This run uses the IHP SG13G2 PDK with a modified .lib file. The gates' delay, capacitance and power values were changed, so the results differ from those of the original IHP SG13G2. The other PDK files (.lef, .gds, wire RC) are unchanged.

File: src/rtl/dff_mem_arbiter.sv
`default_nettype none
// ============================================================================
//  Module   : dff_mem_arbiter
//  Function : Two-port round-robin arbiter/sequencer in front of a 16x8 DFF
//             RAM. Serialises single-word read/write transactions from
//             requesters A and B onto the RAM pins. Each requester gets a
//             one-cycle ack pulse, and read data is returned with that ack.
//  Options  : DFF_ARB_STATS_EN adds the per-requester saturating grant
//             counters a_cnt / b_cnt.
//  Revision : 1.0  initial release
// ============================================================================
module dff_mem_arbiter #(
  parameter int AW     = 4,
  parameter int DW     = 8,
  parameter int RD_LAT = 1
) (
  input  logic          clk,
  input  logic          rst_n,
  input  logic          ena,
  input  logic          a_req,
  input  logic          a_we,
  input  logic [AW-1:0] a_addr,
  input  logic [DW-1:0] a_wdata,
  output logic          a_ack,
  output logic [DW-1:0] a_rdata,
  input  logic          b_req,
  input  logic          b_we,
  input  logic [AW-1:0] b_addr,
  input  logic [DW-1:0] b_wdata,
  output logic          b_ack,
  output logic [DW-1:0] b_rdata,
  output logic          mem_ce_n,
  output logic          mem_lr_n,
  output logic [AW-1:0] mem_addr,
  output logic [DW-1:0] mem_wdata,
  input  logic [DW-1:0] mem_rdata,
  output logic          busy
`ifdef DFF_ARB_STATS_EN
  ,
  output logic [7:0]    a_cnt,
  output logic [7:0]    b_cnt
`endif
);

  typedef enum logic [1:0] {
    S_IDLE   = 2'd0,
    S_ACCESS = 2'd1,
    S_WAIT   = 2'd2,
    S_ACK    = 2'd3
  } state_e;

  // Value of the wait counter during the final WAIT cycle
  localparam logic [1:0] LAST_WAIT = 2'((RD_LAT > 0) ? (RD_LAT - 1) : 0);

  state_e          state_q, state_d;
  logic [1:0]      wcnt_q, wcnt_d;
  logic            owner_q;      // 0 = A, 1 = B
  logic            we_q;
  logic [AW-1:0]   addr_q;
  logic [DW-1:0]   wdata_q;
  logic            prefer_b_q;   // round-robin pointer, 1 = B wins a tie
  logic [DW-1:0]   a_rdata_q;
  logic [DW-1:0]   b_rdata_q;

  logic            grant;
  logic            grant_b;
  logic            capture;
  logic            mem_active;

  // Next-state, grant decision and read-capture strobe
  always_comb begin
    state_d = state_q;
    wcnt_d  = wcnt_q;
    grant   = 1'b0;
    grant_b = 1'b0;
    capture = 1'b0;
    case (state_q)
      S_IDLE: begin
        if (ena && (a_req || b_req)) begin
          grant   = 1'b1;
          // B wins when it is alone, or when both ask and the pointer favours B
          grant_b = b_req && (!a_req || prefer_b_q);
          state_d = S_ACCESS;
        end
      end
      S_ACCESS: begin
        if (we_q) begin
          state_d = S_ACK;
        end else if (RD_LAT == 0) begin
          capture = 1'b1;
          state_d = S_ACK;
        end else begin
          wcnt_d  = 2'd0;
          state_d = S_WAIT;
        end
      end
      S_WAIT: begin
        if (wcnt_q == LAST_WAIT) begin
          capture = 1'b1;
          state_d = S_ACK;
        end else begin
          wcnt_d = wcnt_q + 2'd1;
        end
      end
      S_ACK: begin
        state_d = S_IDLE;
      end
      default: begin
        state_d = S_IDLE;
      end
    endcase
  end

  // State register and wait counter
  always_ff @(posedge clk or negedge rst_n) begin
    if (!rst_n) begin
      state_q <= S_IDLE;
      wcnt_q  <= 2'd0;
    end else begin
      state_q <= state_d;
      wcnt_q  <= wcnt_d;
    end
  end

  // Latch the winning request's fields and advance the round-robin pointer on grant
  always_ff @(posedge clk or negedge rst_n) begin
    if (!rst_n) begin
      owner_q    <= 1'b0;
      we_q       <= 1'b0;
      addr_q     <= '0;
      wdata_q    <= '0;
      prefer_b_q <= 1'b0;
    end else if (grant) begin
      owner_q    <= grant_b;
      we_q       <= grant_b ? b_we    : a_we;
      addr_q     <= grant_b ? b_addr  : a_addr;
      wdata_q    <= grant_b ? b_wdata : a_wdata;
      prefer_b_q <= !grant_b;
    end
  end

  // Capture RAM read data into the owning requester's holding register
  always_ff @(posedge clk or negedge rst_n) begin
    if (!rst_n) begin
      a_rdata_q <= '0;
      b_rdata_q <= '0;
    end else if (capture) begin
      if (owner_q) begin
        b_rdata_q <= mem_rdata;
      end else begin
        a_rdata_q <= mem_rdata;
      end
    end
  end

  // RAM is driven during ACCESS and every WAIT cycle; address/data always track the latched request
  assign mem_active = (state_q == S_ACCESS) || (state_q == S_WAIT);
  assign mem_ce_n   = !mem_active;
  assign mem_lr_n   = mem_active ? !we_q : 1'b1;
  assign mem_addr   = addr_q;
  assign mem_wdata  = wdata_q;

  assign a_ack   = (state_q == S_ACK) && !owner_q;
  assign b_ack   = (state_q == S_ACK) &&  owner_q;
  assign a_rdata = a_rdata_q;
  assign b_rdata = b_rdata_q;
  assign busy    = (state_q != S_IDLE);

`ifdef DFF_ARB_STATS_EN
  logic [7:0] a_cnt_q;
  logic [7:0] b_cnt_q;

  // Saturating per-requester grant counters
  always_ff @(posedge clk or negedge rst_n) begin
    if (!rst_n) begin
      a_cnt_q <= 8'd0;
      b_cnt_q <= 8'd0;
    end else if (grant) begin
      if (!grant_b && (a_cnt_q != 8'hFF)) begin
        a_cnt_q <= a_cnt_q + 8'd1;
      end
      if (grant_b && (b_cnt_q != 8'hFF)) begin
        b_cnt_q <= b_cnt_q + 8'd1;
      end
    end
  end

  assign a_cnt = a_cnt_q;
  assign b_cnt = b_cnt_q;
`endif

endmodule
`default_nettype wire

File: config.mk
export PLATFORM = ihp-sg13g2
export DESIGN_NAME = dff_mem_arbiter
export DESIGN_NICKNAME = d
export VERILOG_FILES = /design/src/rtl/dff_mem_arbiter.sv
export SDC_FILE = /design/constraint.sdc
export NUM_CORES = 1
export LEC_CHECK = 0
export BUFFER_PORTS_ARGS = -buffer_cell sg13g2_buf_2
export CAP_MARGIN = 40
export CORE_MARGIN = 24
export CORE_UTILIZATION = 44
export CTS_CLUSTER_DIAMETER = 200
export DETAILED_ROUTE_END_ITERATION = 7
export LIB_FILES = /design/modified/sg13g2_stdcell_typ_1p20V_25C.lib
export PLACE_DENSITY = 0.76
export SLEW_MARGIN = 20
export SYNTH_ARGS = -nofsm -noshare
export SYNTH_HDL_FRONTEND = slang
export SYNTH_SLANG_ARGS = --single-unit
File: constraint.sdc
create_clock -name clk -period 0.8 [get_ports clk]
set_input_delay 0.12 -clock clk [delete_from_list [all_inputs] [get_ports clk]]
set_output_delay 0.12 -clock clk [all_outputs]
set_load 0.01 [all_outputs]
File: ihp-sg13g2_excerpts/config.mk
# Some lines of ihp-sg13g2/config.mk
# A value set with ?= is a default, which the design's own settings replace.
export DONT_USE_CELLS += \
sg13g2_lgcp_1 \
sg13g2_sighold \
sg13g2_slgcp_1 \
sg13g2_dfrbp_2
export CORE_MARGIN ?= 17.5
export PLACE_DENSITY ?= 0.65
export MIN_ROUTING_LAYER    ?= Metal2
export MAX_ROUTING_LAYER    ?= Metal5
File: ihp-sg13g2_excerpts/tech.lef
# Some lines of ihp-sg13g2/lef/sg13g2_tech.lef
LAYER Metal2
  TYPE ROUTING ;
  DIRECTION VERTICAL ;
  PITCH 0.48 ;
  WIDTH 0.20 ;
END Metal2
LAYER Metal3
  TYPE ROUTING ;
  DIRECTION HORIZONTAL ;
  PITCH 0.42 ;
  WIDTH 0.20 ;
END Metal3
LAYER Metal4
  TYPE ROUTING ;
  DIRECTION VERTICAL ;
  PITCH 0.48 ;
  WIDTH 0.20 ;
END Metal4
LAYER Metal5
  TYPE ROUTING ;
  DIRECTION HORIZONTAL ;
  PITCH 0.42 ;
  WIDTH 0.20 ;
END Metal5
# Some lines of ihp-sg13g2/lef/sg13g2_stdcell.lef
SITE CoreSite
  CLASS CORE ;
  SIZE 0.48 BY 3.78 ;
END CoreSite
File: ihp-sg13g2_excerpts/setRC.tcl
# Some lines of ihp-sg13g2/setRC.tcl
# kohm/um and pF/um, for estimates until the routed wires are extracted.
set_layer_rc -layer Metal2 -resistance 2.53519E-03 -capacitance 1.69121E-04
set_layer_rc -layer Metal3 -resistance 1.54329E-03 -capacitance 1.82832E-04
set_layer_rc -layer Metal4 -resistance 6.31424E-04 -capacitance 1.66454E-04
set_layer_rc -layer Metal5 -resistance 6.84051E-04 -capacitance 8.57431E-05
set_wire_rc -signal -resistance 2.07259E-03 -capacitance 1.73072E-04
set_wire_rc -clock -resistance 2.48603E-03 -capacitance 1.44812E-04
File: ihp-sg13g2_excerpts/modified/cells.lib
/* Modified .lib (not the original IHP SG13G2 values) */
/* Excerpt of the modified library that the flow read. It holds, for a selection of cell families,
   the type with the most instances after synthesis (run 1). It also covers part of the worst setup
   path after layout (run 1). Delay tables are given for some arcs of that path, cut to the rows and
   columns near its slews and loads. Of an arc's conditions, only those that set its delay on the
   path are kept. The other tables are samples, cut to their first index points. Everything else is
   left out. */
/* /design/modified/sg13g2_stdcell_typ_1p20V_25C.lib (modified) */
library (sg13g2_stdcell_typ_1p20V_25C) {
  delay_model : table_lookup;
  capacitive_load_unit (1,pf);
  leakage_power_unit : "1pW";
  time_unit : "1ns";
  voltage_unit : "1V";
  nom_voltage : 1.2;
  power_lut_template (POWER_7x7ds1) {
    variable_1 : input_transition_time;
    variable_2 : total_output_net_capacitance;
  }
  lu_table_template (TIMING_DELAY_7x7ds1) {
    variable_1 : input_net_transition;
    variable_2 : total_output_net_capacitance;
  }
  power_lut_template (passive_POWER_7x1ds1) {
    variable_1 : input_transition_time;
  }
  cell (sg13g2_a21oi_1) {
    area : 9.072;
    cell_leakage_power : 176.295;
    pin (Y) {
      direction : "output";
      function : "!((A1*A2)+B1)";
      timing () {
        related_pin : "A1";
        timing_sense : negative_unate;
        timing_type : combinational;
        cell_rise (TIMING_DELAY_7x7ds1) {
          index_1 ("0.0186, 0.0966, 0.174");
          index_2 ("0.001, 0.0234");
          values ( \
            "0.0328371, 0.125092", \
            "0.0508535, 0.147813", \
            "0.0607156, 0.166916" \
          );
        }
      }
    }
    pin (A1) {
      direction : "input";
      capacitance : 0.00301392;
      rise_capacitance : 0.00298592;
      fall_capacitance : 0.00304192;
    }
    pin (A2) {
      direction : "input";
      capacitance : 0.00304949;
      rise_capacitance : 0.00309582;
      fall_capacitance : 0.00300316;
    }
    pin (B1) {
      direction : "input";
      capacitance : 0.00287829;
      rise_capacitance : 0.0029488;
      fall_capacitance : 0.00280779;
    }
  }
  cell (sg13g2_buf_1) {
    area : 7.2576;
    pin (X) {
      direction : "output";
      function : "A";
      timing () {
        related_pin : "A";
        timing_sense : positive_unate;
        timing_type : combinational;
        cell_rise (TIMING_DELAY_7x7ds1) {
          index_1 ("0.0186, 0.0966");
          index_2 ("0.0234, 0.039, 0.0648, 0.108");
          values ( \
            "0.0588106, 0.0810344, 0.117718, 0.178994", \
            "0.0761063, 0.0983663, 0.134992, 0.196362" \
          );
        }
      }
    }
    pin (A) {
      direction : "input";
      capacitance : 0.00203705;
      rise_capacitance : 0.00206346;
      fall_capacitance : 0.00201065;
    }
  }
  cell (sg13g2_buf_4) {
    area : 14.5152;
    cell_leakage_power : 566.755;
    pin (X) {
      direction : "output";
      function : "A";
    }
    pin (A) {
      direction : "input";
      capacitance : 0.00333193;
      rise_capacitance : 0.00347328;
      fall_capacitance : 0.0031906;
    }
  }
  cell (sg13g2_dfrbpq_1) {
    area : 48.9888;
    cell_leakage_power : 786.195;
    pin (Q) {
      direction : "output";
      function : "IQ";
      timing () {
        related_pin : "CLK";
        timing_sense : non_unate;
        timing_type : rising_edge;
        cell_rise (TIMING_DELAY_7x7ds1) {
          index_1 ("0.0186, 0.0966");
          index_2 ("0.001, 0.0234, 0.039");
          values ( \
            "0.121923, 0.172814, 0.2066", \
            "0.151229, 0.202568, 0.236445" \
          );
        }
      }
    }
    pin (CLK) {
      direction : "input";
      capacitance : 0.00312974;
      rise_capacitance : 0.00335537;
      fall_capacitance : 0.0028665;
      internal_power () {
        rise_power (passive_POWER_7x1ds1) {
          index_1 ("0.0186, 0.0966, 0.174");
          values ( \
            "0.012041, 0.0116199, 0.0116487" \
          );
        }
      }
    }
    pin (D) {
      direction : "input";
      capacitance : 0.00160417;
      rise_capacitance : 0.00159277;
      fall_capacitance : 0.00161558;
    }
    pin (RESET_B) {
      direction : "input";
      capacitance : 0.00574793;
      rise_capacitance : 0.00575915;
      fall_capacitance : 0.00573857;
    }
    ff (IQ,IQN) {
      clear : "RESET_B'";
      clocked_on : "CLK";
      next_state : "D";
    }
  }
  cell (sg13g2_inv_1) {
    area : 5.4432;
    cell_leakage_power : 152.468;
    pin (Y) {
      direction : "output";
      function : "!(A)";
      timing () {
        related_pin : "A";
        timing_sense : negative_unate;
        timing_type : combinational;
        cell_rise (TIMING_DELAY_7x7ds1) {
          index_1 ("0.0186, 0.0966, 0.174");
          index_2 ("0.001, 0.0234, 0.039");
          values ( \
            "0.0127501, 0.0526361, 0.0794449", \
            "0.0246967, 0.078975, 0.106852", \
            "0.0306648, 0.0998386, 0.130967" \
          );
        }
      }
    }
    pin (A) {
      direction : "input";
      capacitance : 0.00372769;
      rise_capacitance : 0.00379496;
      fall_capacitance : 0.00366042;
    }
  }
  cell (sg13g2_mux2_1) {
    area : 18.144;
    cell_leakage_power : 448.337;
    pin (X) {
      direction : "output";
      function : "(!S*A0)+(S*A1)";
      timing () {
        related_pin : "S";
        timing_sense : negative_unate;
        timing_type : combinational;
        when : "(A0 * !A1)";
        cell_fall (TIMING_DELAY_7x7ds1) {
          index_1 ("0.0966, 0.174, 0.3294");
          index_2 ("0.001, 0.0234, 0.039");
          values ( \
            "0.135874, 0.188018, 0.216654", \
            "0.15268, 0.204731, 0.233485", \
            "0.176788, 0.228913, 0.257588" \
          );
        }
      }
      internal_power () {
        related_pin : "S";
        rise_power (POWER_7x7ds1) {
          index_1 ("0.0186, 0.0966, 0.174");
          index_2 ("0.001, 0.0234, 0.039");
          values ( \
            "0.0119813, 0.0124837, 0.01252", \
            "0.0118608, 0.0123377, 0.0124148", \
            "0.0118196, 0.012203, 0.0122844" \
          );
        }
      }
    }
    pin (A0) {
      direction : "input";
      capacitance : 0.00322544;
      rise_capacitance : 0.00327469;
      fall_capacitance : 0.00317617;
    }
    pin (A1) {
      direction : "input";
      capacitance : 0.00334615;
      rise_capacitance : 0.0033952;
      fall_capacitance : 0.00329709;
    }
    pin (S) {
      direction : "input";
      capacitance : 0.00585836;
      rise_capacitance : 0.00591204;
      fall_capacitance : 0.00580467;
    }
  }
  cell (sg13g2_nand2_1) {
    area : 7.2576;
    cell_leakage_power : 112.931;
    pin (Y) {
      direction : "output";
      function : "!(A*B)";
    }
    pin (A) {
      direction : "input";
      capacitance : 0.00320338;
      rise_capacitance : 0.00324968;
      fall_capacitance : 0.00315708;
    }
    pin (B) {
      direction : "input";
      capacitance : 0.00330571;
      rise_capacitance : 0.00343659;
      fall_capacitance : 0.00317482;
    }
  }
  cell (sg13g2_nand2b_1) {
    area : 9.072;
    pin (Y) {
      direction : "output";
      function : "!(!A_N*B)";
      timing () {
        related_pin : "B";
        timing_sense : negative_unate;
        timing_type : combinational;
        cell_fall (TIMING_DELAY_7x7ds1) {
          index_1 ("0.0186, 0.0966");
          index_2 ("0.001, 0.0234, 0.039, 0.0648");
          values ( \
            "0.0268773, 0.0940793, 0.139488, 0.214458", \
            "0.0434301, 0.119256, 0.165321, 0.240601" \
          );
        }
      }
    }
    pin (A_N) {
      direction : "input";
      capacitance : 0.00248882;
      rise_capacitance : 0.00252203;
      fall_capacitance : 0.00245561;
    }
    pin (B) {
      direction : "input";
      capacitance : 0.00335816;
      rise_capacitance : 0.00348952;
      fall_capacitance : 0.00322681;
    }
  }
  cell (sg13g2_nor2_1) {
    area : 7.2576;
    cell_leakage_power : 116.922;
    pin (Y) {
      direction : "output";
      function : "!(A+B)";
    }
    pin (A) {
      direction : "input";
      capacitance : 0.0031319;
      rise_capacitance : 0.00310255;
      fall_capacitance : 0.00316126;
    }
    pin (B) {
      direction : "input";
      capacitance : 0.00300663;
      rise_capacitance : 0.00308255;
      fall_capacitance : 0.0029307;
    }
  }
  cell (sg13g2_nor4_2) {
    area : 21.7728;
    pin (Y) {
      direction : "output";
      function : "!(A+B+C+D)";
      timing () {
        related_pin : "D";
        timing_sense : negative_unate;
        timing_type : combinational;
        cell_rise (TIMING_DELAY_7x7ds1) {
          index_1 ("0.0966, 0.174, 0.3294");
          index_2 ("0.001, 0.0468");
          values ( \
            "0.0623068, 0.263182", \
            "0.0751752, 0.282842", \
            "0.0931745, 0.324281" \
          );
        }
      }
    }
    pin (A) {
      direction : "input";
      capacitance : 0.00593165;
      rise_capacitance : 0.00586312;
      fall_capacitance : 0.00600016;
    }
    pin (B) {
      direction : "input";
      capacitance : 0.00588867;
      rise_capacitance : 0.0058708;
      fall_capacitance : 0.00590654;
    }
    pin (C) {
      direction : "input";
      capacitance : 0.00584222;
      rise_capacitance : 0.00587115;
      fall_capacitance : 0.00581329;
    }
    pin (D) {
      direction : "input";
      capacitance : 0.00569999;
      rise_capacitance : 0.00589024;
      fall_capacitance : 0.00550974;
    }
  }
  cell (sg13g2_o21ai_1) {
    area : 9.072;
    cell_leakage_power : 290.006;
    pin (Y) {
      direction : "output";
      function : "!((A1+A2)*B1)";
      timing () {
        related_pin : "A1";
        timing_sense : negative_unate;
        timing_type : combinational;
        cell_rise (TIMING_DELAY_7x7ds1) {
          index_1 ("0.0186, 0.0966");
          index_2 ("0.001, 0.0234");
          values ( \
            "0.0441154, 0.147594", \
            "0.0629299, 0.168981" \
          );
        }
      }
      internal_power () {
        related_pin : "B1";
        rise_power (POWER_7x7ds1) {
          index_1 ("0.0186, 0.0966, 0.174");
          index_2 ("0.001, 0.0234, 0.039");
          values ( \
            "0.00176066, 0.00229458, 0.00228666", \
            "0.00160122, 0.0020492, 0.00208971", \
            "0.00175537, 0.00189881, 0.00204057" \
          );
        }
      }
    }
    pin (A1) {
      direction : "input";
      capacitance : 0.00407958;
      rise_capacitance : 0.00419166;
      fall_capacitance : 0.00396749;
    }
    pin (A2) {
      direction : "input";
      capacitance : 0.00404213;
      rise_capacitance : 0.00426832;
      fall_capacitance : 0.00381593;
    }
    pin (B1) {
      direction : "input";
      capacitance : 0.00388365;
      rise_capacitance : 0.00399254;
      fall_capacitance : 0.00377476;
    }
  }
  cell (sg13g2_or2_2) {
    area : 10.8864;
    cell_leakage_power : 314.383;
    pin (X) {
      direction : "output";
      function : "(A+B)";
      timing () {
        related_pin : "A";
        timing_sense : positive_unate;
        timing_type : combinational;
        cell_rise (TIMING_DELAY_7x7ds1) {
          index_1 ("0.0186, 0.0966, 0.174");
          index_2 ("0.001, 0.0468, 0.078");
          values ( \
            "0.0379491, 0.0787666, 0.103649", \
            "0.0616295, 0.102885, 0.127758", \
            "0.0778061, 0.120283, 0.145115" \
          );
        }
      }
    }
    pin (A) {
      direction : "input";
      capacitance : 0.00319292;
      rise_capacitance : 0.00317768;
      fall_capacitance : 0.00320817;
    }
    pin (B) {
      direction : "input";
      capacitance : 0.00296872;
      rise_capacitance : 0.00303684;
      fall_capacitance : 0.00290059;
    }
  }
  cell (sg13g2_xor2_1) {
    area : 14.5152;
    cell_leakage_power : 450.953;
    pin (X) {
      direction : "output";
      function : "(A^B)";
      timing () {
        related_pin : "A";
        timing_sense : non_unate;
        timing_type : combinational;
        cell_rise (TIMING_DELAY_7x7ds1) {
          index_1 ("0.0186, 0.0966, 0.174");
          index_2 ("0.001, 0.0234");
          values ( \
            "0.035823, 0.116307", \
            "0.0532772, 0.136498", \
            "0.0639585, 0.153494" \
          );
        }
      }
    }
    pin (A) {
      direction : "input";
      capacitance : 0.00706668;
      rise_capacitance : 0.00715079;
      fall_capacitance : 0.00698256;
    }
    pin (B) {
      direction : "input";
      capacitance : 0.0063168;
      rise_capacitance : 0.00641663;
      fall_capacitance : 0.00621697;
    }
  }
}
Results with the modified .lib:
# After elaboration in Yosys (flattened, before gate mapping)
# Index checks and enable logic that the tools add are counted.
[totals] regBits=35 latch_bits=0 ram_bits=0 mem_bits_ro=0 word_cells=55 n_memories=0
[op_classes] addsub=1 mul=0 div_mod_pow=0 n_lt_le_gt_ge=0 eq_ne=7 n_shift=0 n_mux=17 bitwise_logic=1 n_reduce_logical=20
[op_table] op="1-bit two-way mux" n=9
[op_table] op="2-bit two-way mux" n=4
[op_table] op="8-bit two-way mux" n=1
[op_table] op="2-bit inequality test, second input constant" n=4
[op_table] op="2-bit one-hot mux with 4 select lines" n=1
[op_table] op="2-bit AND reduction" n=3
[op_table] op="1-bit zero test" n=5
[op_table] op="2-bit equality test, second input constant" n=2
[op_table] op="1-bit logical AND" n=4
[op_table] op="2-bit zero test" n=2
[op_table] op="4-bit two-way mux" n=1
[op_table] op="2-bit one-hot mux with 2 select lines" n=1
[op_table] op="2-bit nonzero test" n=2
[op_table] op="1-bit logical OR" n=3
[op_table] op="3-bit AND reduction" n=1
[op_table] op="2-bit by 1-bit adder with 2-bit output, second input constant" n=1
[op_table] op="2-bit by 1-bit equality test with 1-bit output, second input constant" n=1
[op_table] op="1-bit inverter" n=1

# Longest topological paths before layout
# Gate-level depths: netlist (run 1).
[logic_depth] ltp_word=6 ltp_mapped=6 ltp_nobuf=4

# Least setup slack after synthesis (run 1)
# No wires, ideal clock.
[synth_timing] path_type="flip-flop to flip-flop" from="reg state_q[0]" to="reg we_q" setup_time_ps=93 arrival_time_ps=556 setup_slack_ps=150 path_stages_with_launch=6 path_buffers=2 period_less_slack_ps=650 cell_sequence="dfrbpq_1 -> buf_16 -> or2_2 -> nor2_2 -> buf_8 -> mux2_1"
[synth_between] elab_chain_len=3 word_cells_on_any_way=4 classes_between="mux (3); reduce/logical (1)"
[synth_lines] element="start, declared" line_no="55" rtl="state_e state_q, state_d;"
[synth_lines] element="start signal, assigned" line_no="120" rtl="state_q <= state_d;"
[synth_lines] element="2-bit zero test *" line_no="77" rtl="case (state_q)"
[synth_lines] element="1-bit two-way mux" line_no="77"
[synth_lines] element="1-bit two-way mux" line_no="135" rtl="we_q <= grant_b ? b_we : a_we;"
[synth_lines] element="end signal, assigned" line_no="135"
[synth_lines] element="end, declared" line_no="58" rtl="logic we_q;"
# Every way passes the cells marked *; elsewhere a longest branch is shown, timed or not.
# A chain may end at the register's enable or synchronous reset.

# Final worst setup path (run 1)
[layout_timing] from="reg state_q[1]" to="reg a_rdata_q[1] (netlist: a_rdata[1])"
[layout_between] elab_chain_len=3
[layout_lines] element="2-bit equality test" line_no="77"
[layout_lines] element="1-bit two-way mux" line_no="77"
[layout_lines] element="2-bit AND reduction (no line)"
[layout_lines] element="end signal, assigned" line_no="151" rtl="a_rdata_q <= mem_rdata;"
[layout_lines] element="end, declared" line_no="62" rtl="logic [DW-1:0] a_rdata_q;"
# No other way between the ends.

# Cells and area after synthesis (run 1), for the excerpt's cell types
[synth_cells_by_type] cell_type="mux2_1" n=38 total_area_um2=689.5
[synth_cells_by_type] cell_type="dfrbpq_1" n=35 total_area_um2=1714.6
[synth_cells_by_type] cell_type="o21ai_1" n=8 total_area_um2=72.6
[synth_cells_by_type] cell_type="nor2_1" n=5 total_area_um2=36.3
[synth_cells_by_type] cell_type="inv_1" n=5 total_area_um2=27.2
[synth_cells_by_type] cell_type="nand2_1" n=4 total_area_um2=29.0
[synth_cells_by_type] cell_type="buf_4" n=3 total_area_um2=43.5
[synth_cells_by_type] cell_type="nor4_2" n=2 total_area_um2=43.5
[synth_cells_by_type] cell_type="a21oi_1" n=2 total_area_um2=18.1
[synth_cells_by_type] cell_type="xor2_1" n=1 total_area_um2=14.5
[synth_cells_by_type] cell_type="or2_2" n=1 total_area_um2=10.9
[synth_cells_by_type] cell_type="nand2b_1" n=1 total_area_um2=9.1
[synth_cells_by_type] cell_type="other types (8)" n=13 total_area_um2=248.5
[synth_cells_by_type] cell_type="total" n=118 total_area_um2=2957.4

# Cell delays on the worst setup path of the routed design (run 1)
# Extracted parasitics: loads include the wires, and delays are computed at the effective capacitance, not at the whole load.
[layout_launch] path_type="flip-flop to flip-flop" launch_clk_at_ns=0.1008
[layout_path_arcs] cell_type="dfrbpq_1" pins="CLK->Q" edge_in_out="rise->rise" wire_delay_in_ns=0.0000 in_slew_ns=0.0194 fanout=4 load_pF=0.0194 arc_delay_ns=0.1639
[layout_path_arcs] cell_type="nand2b_1" pins="B->Y" edge_in_out="rise->fall" wire_delay_in_ns=0.0001 in_slew_ns=0.0672 fanout=4 load_pF=0.0242 arc_delay_ns=0.1118
[layout_path_arcs] cell_type="nor4_2" pins="D->Y" edge_in_out="fall->rise" wire_delay_in_ns=0.0003 in_slew_ns=0.1053 fanout=1 load_pF=0.0027 arc_delay_ns=0.0712
[layout_path_arcs] cell_type="buf_1" pins="A->X" edge_in_out="rise->rise" wire_delay_in_ns=0.0000 in_slew_ns=0.0678 fanout=8 load_pF=0.0613 arc_delay_ns=0.1228
[layout_path_arcs] cell_type="mux2_1" pins="S->X" edge_in_out="rise->fall" wire_delay_in_ns=0.0007 in_slew_ns=0.1294 fanout=1 load_pF=0.0039 arc_delay_ns=0.1496
[layout_capture] arrival_time_ns=0.7214 required_ns=0.8101 setup_slack_ns=0.0887

Results with the modified .lib:
==> flow_summary.yaml, run 1 <==
drt:
  firstDrtPassIters: 3
  via_count: 1086
  totalWireLength_um: 5940
  detail_route.drc_violations: 0
  dr.first_iter.drc_count: 73
  routed_via_density: 5.17
  drtAntennaViolNets: 0
  routed_wire_length_per_instance_um: 28.3
synth:
  post_synthesis_cell_area_um2: 2960
  post_synthesis_cell_count: 118
  yosys_warnings: 1
  share_of_synthesized_area_occupied_by_flip_flops_and_latches_pct: 58.0
  postSynthRegisterBits: 35
  synthesis.area_per_instance_um2: 25.1
  synth.distinct_cells: 20
  synth_flop_cell: "sg13g2_dfrbpq_1"
  postSynthNetCount: 157
clock_network:
  ctsRootBufferMaster: "sg13g2_buf_4"
  clock_sinks: 35
  clk_path_buf_depth: 2
  numCtsBuffers: 9
  cts_tree: "done"
  clk-insertion-delay-late_ns: 0.10
  clk_pin_slew_worst_paths_ns: 0.02
  postCtsSetupBuffers: 0
  htree_num_levels: 3
  holdBufCountCts: 0
  postCtsResizedCells: 0
worst_setup_path:
  worst-endpoint-required_ns: 0.81
  crit_path_end_kind: "flip-flop"
  max_stage_delay_ns: 0.16
  critical_path_peak_fanout: 8
  critPathSlowestCell: "sg13g2_dfrbpq_1"
  worst-endpoint-arrival_ns: 0.72
  cp-start-kind: "flip-flop"
  cell_chain_of_the_critical_path: "nand2b_1 > nor4_2 > buf_1 > mux2_1"
  crit_type: "flip-flop to flip-flop"
sta:
  worst_slew_margin_rel_pct: 94.5
  fin_skew_ns: 0.00236
  finalHoldViolCount: 0
  setup_viol: 0
  drv_fanout: 0
  final-max-slew-violation-count: 0
  period_share_pct: 88.9
  grt_setup_unrepaired: "no"
  final_critical_path_setup_slack_ns: 0.0887
  timing.setup.tns_ns: 0
  finalWorstPathRequiredPeriod_ns: 0.711
  achievable-frequency_mhz: 1410
  hold_slack_ns: 0.153
  tightest_pin_transition_ns: 0.139
cells_and_area:
  final_nets: 246
  post-route-util_pct: 58.1
  final_layout_size_suffix_gt1_share_pct: 45.7
  areaGrowthSynthToFinish_pct: 27.3
  antennaDiodeCount: 0
pwr:
  pwr-share-comb_pct: 31.3
  power.net_switching_mw: 1.65
  power.share.switching_pct: 22.1
  pwr_density_cell_nw_per_um2: 1980
  sequential_fraction_of_design_power_pct: 55.6
  internal_power_mw: 5.82
  p_total_mw: 7.47
  peak_vdd_ir_mv: 16.2
  power_frac_clock_pct: 13.1
  leakage_nw: 278
floorplanning:
  standard_cell_core_area_um2: 6480
  chipHeight_um: 130
  die_w_um: 130
  start_util_pct: 45.7
  tapCellCount: 0
  boundaryPins: 72
  floorplan.die_area_um2: 16900
  row_count: 21
placement:
  place_ws_ns: 0.0912
  placement.io_buffers: 71
  place_hpwl_um: 5020
  gp_routability_congestion: 0.551
status:
  outcome: "finished, final reports clean"
min_path:
  worstHoldPathType: "input port to flip-flop"
global_routing:
  first_global_vias: 1251
  grt_use_total_pct: 4.89
  globalRouteOverflowTotal: 0
  grt_max_degree: 9
  wire_length_of_the_first_global_routing_pass_um: 8910
  grt_antenna_before_repair: 0
flow_run:
  max_cap_violations: 0
-- final timing paths --
| path | from | end | slack [ns] | cells past startpoint |
|---|---|---|---|---|
| min in group asynchronous | rst_n | b_rdata[3] | 0.16 | 1 |
| max | state_q[1] | a_rdata[1] | 0.09 | 4 |
| max in group asynchronous | rst_n | a_rdata[1] | 0.52 | 2 |
| min | mem_rdata[3] | b_rdata[3] | 0.15 | 2 |
| min reg2reg | mem_wdata[6] | mem_wdata[6] | 0.24 | 1 |
| max reg2reg | state_q[1] | a_rdata[1] | 0.09 | 4 |
-- logic make-up after synthesis --
family / after synthesis / synth area share, %
muxes: 43 / 26.7
DFF: 35 / 58.0
and+or+nand+nor: 15 / 5.15
AOI/OAI and AO/OA: 12 / 3.86
buffers and inverters: 12 / 5.83
xor gates and xnor gates: 1 / 0.491
-- power groups by stage --
stage	Sequential [mW]	Clock (mW)	Combinational (mW)
2_1_floorplan	4.25	0	1.56
3_3_place_gp	4.15	0	2.36
3_5_place_dp	4.18	0	2.39
4_1_cts	4.17	1.01	2.40
5_1_grt	4.24	1.08	2.54
6_report	4.15	0.980	2.34
-- worst max-delay path, delay by kind of cell, from the launching register on --
family	cells	cell delay, ns
AND/OR/NAND/NOR	2	0.18
flip-flops	1	0.16
multiplexers	1	0.15
buffers and inverters	1	0.12
-- state kept, by name, summed over array words and instances (netlist names) --
register / flops
owner_q: 1
mem_wdata: 8
prefer_b_q: 1
mem_addr: 4
we_q: 1
state_q: 2
b_rdata: 8
wcnt_q: 2
a_rdata: 8
-- layout make-up --
class	count	area (um2)
Timing Repair Buffer	85	749
Fill cell	345	2710
Multi-Input combinational cell	71	1070
Inverter	5	27.2
Sequential cell	35	1710
Clock buffer	14	203
-- stage by stage --
| step | cell area [um2] | cells |
|---|---|---|
| after floorplan | 2960 | 118 |
| after global placement | 3560 | 196 |
| after detailed placement | 3560 | 196 |
| after CTS | 3760 | 210 |
| after global routing | 3760 | 210 |
| final | 3760 | 210 |
-- layout by cell type, fill, tap and decap left out --
| cell type | synthesis | layout |
|---|---|---|
| sg13g2_a22oi_1 | 1 | 1 |
| sg13g2_a21o_1 | 1 | 1 |
| sg13g2_a21oi_1 | 2 | 2 |
| sg13g2_inv_1 | 5 | 5 |
| sg13g2_nor2_1 | 5 | 5 |
| sg13g2_or2_2 | 1 | 1 |
| sg13g2_nand2b_1 | 1 | 1 |
| sg13g2_buf_1 | 0 | 12 |
| sg13g2_o21ai_1 | 8 | 8 |
| sg13g2_mux2_2 | 5 | 5 |
| sg13g2_nand2_1 | 4 | 4 |
| sg13g2_nor4_2 | 2 | 2 |
| sg13g2_buf_4 | 3 | 14 |
| sg13g2_mux2_1 | 38 | 38 |
| sg13g2_nand3b_1 | 1 | 1 |
| sg13g2_dfrbpq_1 | 35 | 35 |
| sg13g2_xor2_1 | 1 | 1 |
| sg13g2_nor2_2 | 1 | 1 |
| sg13g2_buf_2 | 1 | 73 |
-- Yosys cell counts, drive strengths merged, types with 2 or more instances --
master	count	share of area, %
dfrbpq	35	58
nand2	4	0.98
mux2	43	27
a21oi	2	0.61
nor2	6	1.6
o21ai	8	2.5
inv	5	0.92
buf	7	4.9
nor4	2	1.5
-- routing by layer --
metal	global-route usage, %	wire length [um]	share of wire, %
Metal2	10.5	2790	47
Metal4	0	16	0.27
Metal3	9.12	3130	53
Metal5	0	0	0
(Power assumes the default switching activity.)
==> inputs of run 2 (changes only) <==
- CORE_ASPECT_RATIO: unset -> 0.7
Results with the modified .lib:
==> run 2 against run 1 <==
Compared with the run above:
- critical path type unchanged
- sequential share of layout area shrank 0.33 points
- via count rose by 6.9%
- flip-flop and latch count stayed put
- clock-buffer cell count stayed put
- power rose by 1.0%
- critical endpoint is now a_rdata[4]
- wire length grew 5.6%
- largest power group unchanged
- non-clock buffer count increased by 2
==> flow_summary.yaml, run 2 (synthesized netlist as in run 1, its figures left out) <==
status:
  outcome: "finished, final reports clean"
cells_and_area:
  antennaDiodeCount: 0
  non_filler_instances: 212
  areaGrowthSynthToFinish_pct: 28.2
  layout.cells.most_common_list: "sg13g2_buf_2 (71), sg13g2_mux2_1 (38), sg13g2_dfrbpq_1 (35), sg13g2_buf_1 (15), sg13g2_buf_4 (14)"
  final_layout_size_suffix_gt1_share_pct: 44.8
  final_nets: 248
  layout.cells.most_common: "sg13g2_buf_2"
min_path:
  hold-path-cell-count: 2
  worstHoldPathType: "input port to flip-flop"
placement:
  gp_routability_congestion: 0.548
  placedCellCount: 198
  place_hpwl_um: 5330
  placement.io_buffers: 71
global_routing:
  grt_max_degree: 9
  routing_usage_on_metal2_pct: 14.1
  grt_antenna_before_repair: 0
  first_global_vias: 1305
  gr-usage-metal3_pct: 7.35
  globalRouteOverflowTotal: 0
  wire_length_of_the_first_global_routing_pass_um: 9550
  grt_use_total_pct: 5.16
  busiest_layer: "Metal2"
  grtUsagemetal4_pct: 0
clock_network:
  clock_sinks: 35
  numCtsBuffers: 9
  postCtsResizedCells: 0
  cts_tree: "done"
  holdBufCountCts: 0
  clk_path_buf_depth: 2
  clk-insertion-delay-late_ns: 0.10
  htree_num_levels: 3
  ctsRootBufferMaster: "sg13g2_buf_4"
  clk_pin_slew_worst_paths_ns: 0.02
  postCtsSetupBuffers: 0
sta:
  grt_setup_unrepaired: "no"
  drv_fanout: 0
  achievable-frequency_mhz: 1390
  fin_skew_ns: 0.00206
  timing.setup.tns_ns: 0
  setup_viol: 0
  final-max-slew-violation-count: 0
  worst_slew_margin_rel_pct: 93.5
  tightest_pin_transition_ns: 0.163
  finalWorstPathRequiredPeriod_ns: 0.720
  period_share_pct: 90.0
  finalHoldViolCount: 0
drt:
  metal3WireLength_um: 2420
  dr.first_iter.drc_count: 61
  drtAntennaViolNets: 0
  route.metal4.wl_um: 45
  via_count: 1161
  routed_via_density: 5.48
  routed_wire_length_per_instance_um: 29.6
  detail_route.drc_violations: 0
  routedLengthmetal2_um: 3800
  totalWireLength_um: 6270
  firstDrtPassIters: 5
worst_setup_path:
  worst-endpoint-arrival_ns: 0.73
  crit_buf_inv: 1
  max_stage_delay_ns: 0.15
  reg2reg_path_depth: 4
  critPathSlowestCell: "sg13g2_dfrbpq_1"
  cp-start-kind: "flip-flop"
  path_delay_family: "simple AND/OR/NAND/NOR gates"
  path_depth: 4
  crit_path_end_kind: "flip-flop"
  critical_path_peak_fanout: 8
  cell_chain_of_the_critical_path: "nand2b_1 > nor4_2 > buf_1 > mux2_1"
  crit_type: "flip-flop to flip-flop"
  worst-endpoint-required_ns: 0.81
floorplanning:
  floorplan.die_area_um2: 17000
  boundaryPins: 72
  die_w_um: 146
  row_count: 17
  tapCellCount: 0
  chipHeight_um: 117
  standard_cell_core_area_um2: 6290
  start_util_pct: 47.0
pwr:
  leakage_nw: 263
  peak_vdd_ir_mv: 15.2
  p_total_mw: 7.54
  pwr_density_cell_nw_per_um2: 1990
flow_run:
  max_cap_violations: 0
==> run 2: changes by cell type in the layout (fill, tap and decap cells not counted), sizes merged <==
cell,previous run,this run
buf,99,101
==> run 2: worst paths after layout <==
check	start	end	slack, ns
setup reg to reg	state_q[0]	a_rdata[4]	0.08
setup / recovery	state_q[0]	a_rdata[4]	0.08
max in group asynchronous	rst_n	mem_wdata[5]	0.51
hold reg to reg	state_q[0]	wcnt_q[1]	0.23
min in group asynchronous	rst_n	b_rdata[3]	0.22
hold / removal	mem_rdata[7]	a_rdata[7]	0.16
==> run 2: per-layer routing <==
| metal | part of all wire (%) | vias to the layer above |
|---|---|---|
| Metal1 | - | 629 |
| Metal5 | 0.048 | - |
| Metal3 | 39 | 14 |
| Metal4 | 0.72 | 2 |
| Metal2 | 61 | 516 |
==> run 2: report_power, final <==
| part | internal, mW | switching [mW] | total (mW) |
|---|---|---|---|
| registers | 3.85 | 0.320 | 4.17 |
| clock network | 0.562 | 0.415 | 0.977 |
| logic | 1.43 | 0.970 | 2.40 |
| total | 5.84 | 1.71 | 7.54 |
==> run 2: cell type report <==
type	count	area [um2]
Fill cell	322	2500
Sequential cell	35	1710
Multi-Input combinational cell	71	1070
Timing Repair Buffer	87	777
Clock buffer	14	203
Inverter	5	27.2
==> run 2: stage by stage <==
| stage | hold slack (ns) | area (um2) | utilization [%] | setup slack [ns] |
|---|---|---|---|---|
| final | 0.155 | 3790 | 60.3 | 0.0800 |
| after detailed placement | 0.226 | 3590 | 57.0 | 0.0746 |
| after floorplan | 0.196 | 2960 | - | 0.150 |
| after global placement | 0.220 | 3590 | 57.0 | 0.102 |
| after global routing | 0.148 | 3790 | 60.3 | 0.0217 |
| after CTS | 0.149 | 3790 | 60.3 | 0.0752 |
==> inputs of run 3 (changes only) <==
- CORE_UTILIZATION: 44 -> 35
- PLACE_DENSITY: 0.76 -> 0.62
Results with the modified .lib:
==> run 3 against run 2 <==
Compared with the run above:
- clock skew rose by 0.00051 ns
- power fell by 0.25%
- global-route usage fell by 0.58 points
- combinational power barely moved
- flip-flop and latch count did not move
- critical path type unchanged
- critical endpoint is now a_rdata[0]
==> flow_summary.yaml, run 3 (synthesized netlist as in run 1, its figures left out) <==
placement:
  placement.cell_area_um2: 3580
  place_ws_ns: 0.0881
  placement.io_buffers: 71
  placedCellCount: 198
  place_hpwl_um: 5300
  gp_routability_congestion: 0.547
drt:
  route.metal4.wl_um: 11
  dr.first_iter.drc_count: 61
  drtAntennaViolNets: 0
  totalWireLength_um: 6280
  metal3WireLength_um: 2470
  routedLengthmetal2_um: 3800
  detail_route.drc_violations: 0
  routed_wire_length_per_instance_um: 29.6
  firstDrtPassIters: 4
  routed_via_density: 5.30
  via_count: 1124
clock_network:
  clk_pin_slew_worst_paths_ns: 0.02
  clock_sinks: 35
  clk_path_buf_depth: 2
  ctsRootBufferMaster: "sg13g2_buf_4"
  postCtsResizedCells: 0
  holdBufCountCts: 0
  postCtsSetupBuffers: 0
  clk-insertion-delay-late_ns: 0.10
  cts_tree: "done"
  numCtsBuffers: 9
  htree_num_levels: 3
sta:
  fin_skew_ns: 0.00257
  drv_fanout: 0
  final_critical_path_setup_slack_ns: 0.0919
  achievable-frequency_mhz: 1410
  worst_slew_margin_rel_pct: 94.3
  final-max-slew-violation-count: 0
  hold_slack_ns: 0.153
  grt_setup_unrepaired: "no"
  timing.setup.tns_ns: 0
  finalHoldViolCount: 0
  finalWorstPathRequiredPeriod_ns: 0.708
  tightest_pin_transition_ns: 0.142
  period_share_pct: 88.5
  setup_viol: 0
floorplanning:
  die_w_um: 158
  standard_cell_core_area_um2: 7860
  boundaryPins: 72
  floorplan.die_area_um2: 19700
  tapCellCount: 0
  row_count: 19
  chipHeight_um: 125
  start_util_pct: 37.6
pwr:
  pwr_density_cell_nw_per_um2: 1990
  p_total_mw: 7.52
  peak_vdd_ir_mv: 12.5
  leakage_nw: 390
cells_and_area:
  layout.cells.most_common: "sg13g2_buf_2"
  final_layout_size_suffix_gt1_share_pct: 45.3
  antennaDiodeCount: 0
  layout.cells.most_common_list: "sg13g2_buf_2 (73), sg13g2_mux2_1 (38), sg13g2_dfrbpq_1 (35), sg13g2_buf_4 (14), sg13g2_buf_1 (14)"
  post-route-util_pct: 48.1
  non_filler_instances: 212
  finalInstanceArea_um2: 3780
  final_nets: 248
  areaGrowthSynthToFinish_pct: 27.8
min_path:
  holdCritStartpoint: "mem_rdata[3]"
  timing.hold.worst_endpoint: "b_rdata[3]"
  worstHoldPathType: "input port to flip-flop"
  hold-path-cell-count: 2
global_routing:
  globalRouteOverflowTotal: 0
  grt_antenna_before_repair: 0
  wire_length_of_the_first_global_routing_pass_um: 9610
  grt_max_degree: 9
  grt_use_total_pct: 4.58
  first_global_vias: 1341
worst_setup_path:
  cp-start-kind: "flip-flop"
  r2r_slack_ns: 0.09
  max_stage_delay_ns: 0.15
  worst-endpoint-arrival_ns: 0.72
  crit_type: "flip-flop to flip-flop"
  cell_chain_of_the_critical_path: "nand2b_1 > nor4_2 > buf_1 > mux2_1"
  critPathSlowestCell: "sg13g2_dfrbpq_1"
  rr_startpoint: "state_q[1]"
  worst-endpoint-required_ns: 0.81
  path_delay_family: "simple AND/OR/NAND/NOR gates"
  critical_path_peak_fanout: 8
  reg2reg_path_depth: 4
  crit_buf_inv: 1
  crit_path_end_kind: "flip-flop"
  r2r-end: "a_rdata[0]"
flow_run:
  max_cap_violations: 0
status:
  outcome: "finished, final reports clean"
## run 3: routing by layer
layer	vias up	global-route usage, %	share of wire [%]
Metal1	625	-	-
Metal2	495	12.0	60
Metal3	4	6.83	39
Metal4	0	0	0.18
Metal5	-	0	0
## run 3: how the worst max path moves through the flow
stage               slack, ns        from          to  cells past startpoint
floorplan                0.15  state_q[0]        we_q                      5
global placement         0.11  state_q[0]  a_rdata[6]                      4
detailed placement       0.09  state_q[0]  b_rdata[2]                      4
CTS                      0.08  state_q[0]  b_rdata[2]                      4
global route             0.01  state_q[1]  b_rdata[2]                      4
finish                   0.09  state_q[1]  a_rdata[0]                      4
## run 3: layout make-up
| cell class | count | area [um2] |
|---|---|---|
| Clock buffer | 14 | 203 |
| Fill cell | 467 | 4080 |
| Inverter | 5 | 27.2 |
| Multi-Input combinational cell | 71 | 1070 |
| Sequential cell | 35 | 1710 |
| Timing Repair Buffer | 87 | 764 |
## run 3: power by group
part           internal, mW  total (mW)  switching (mW)
Combinational          1.42        2.40           0.980
Clock                 0.562       0.981           0.419
Sequential             3.85        4.15           0.302
Total                  5.82        7.52            1.70
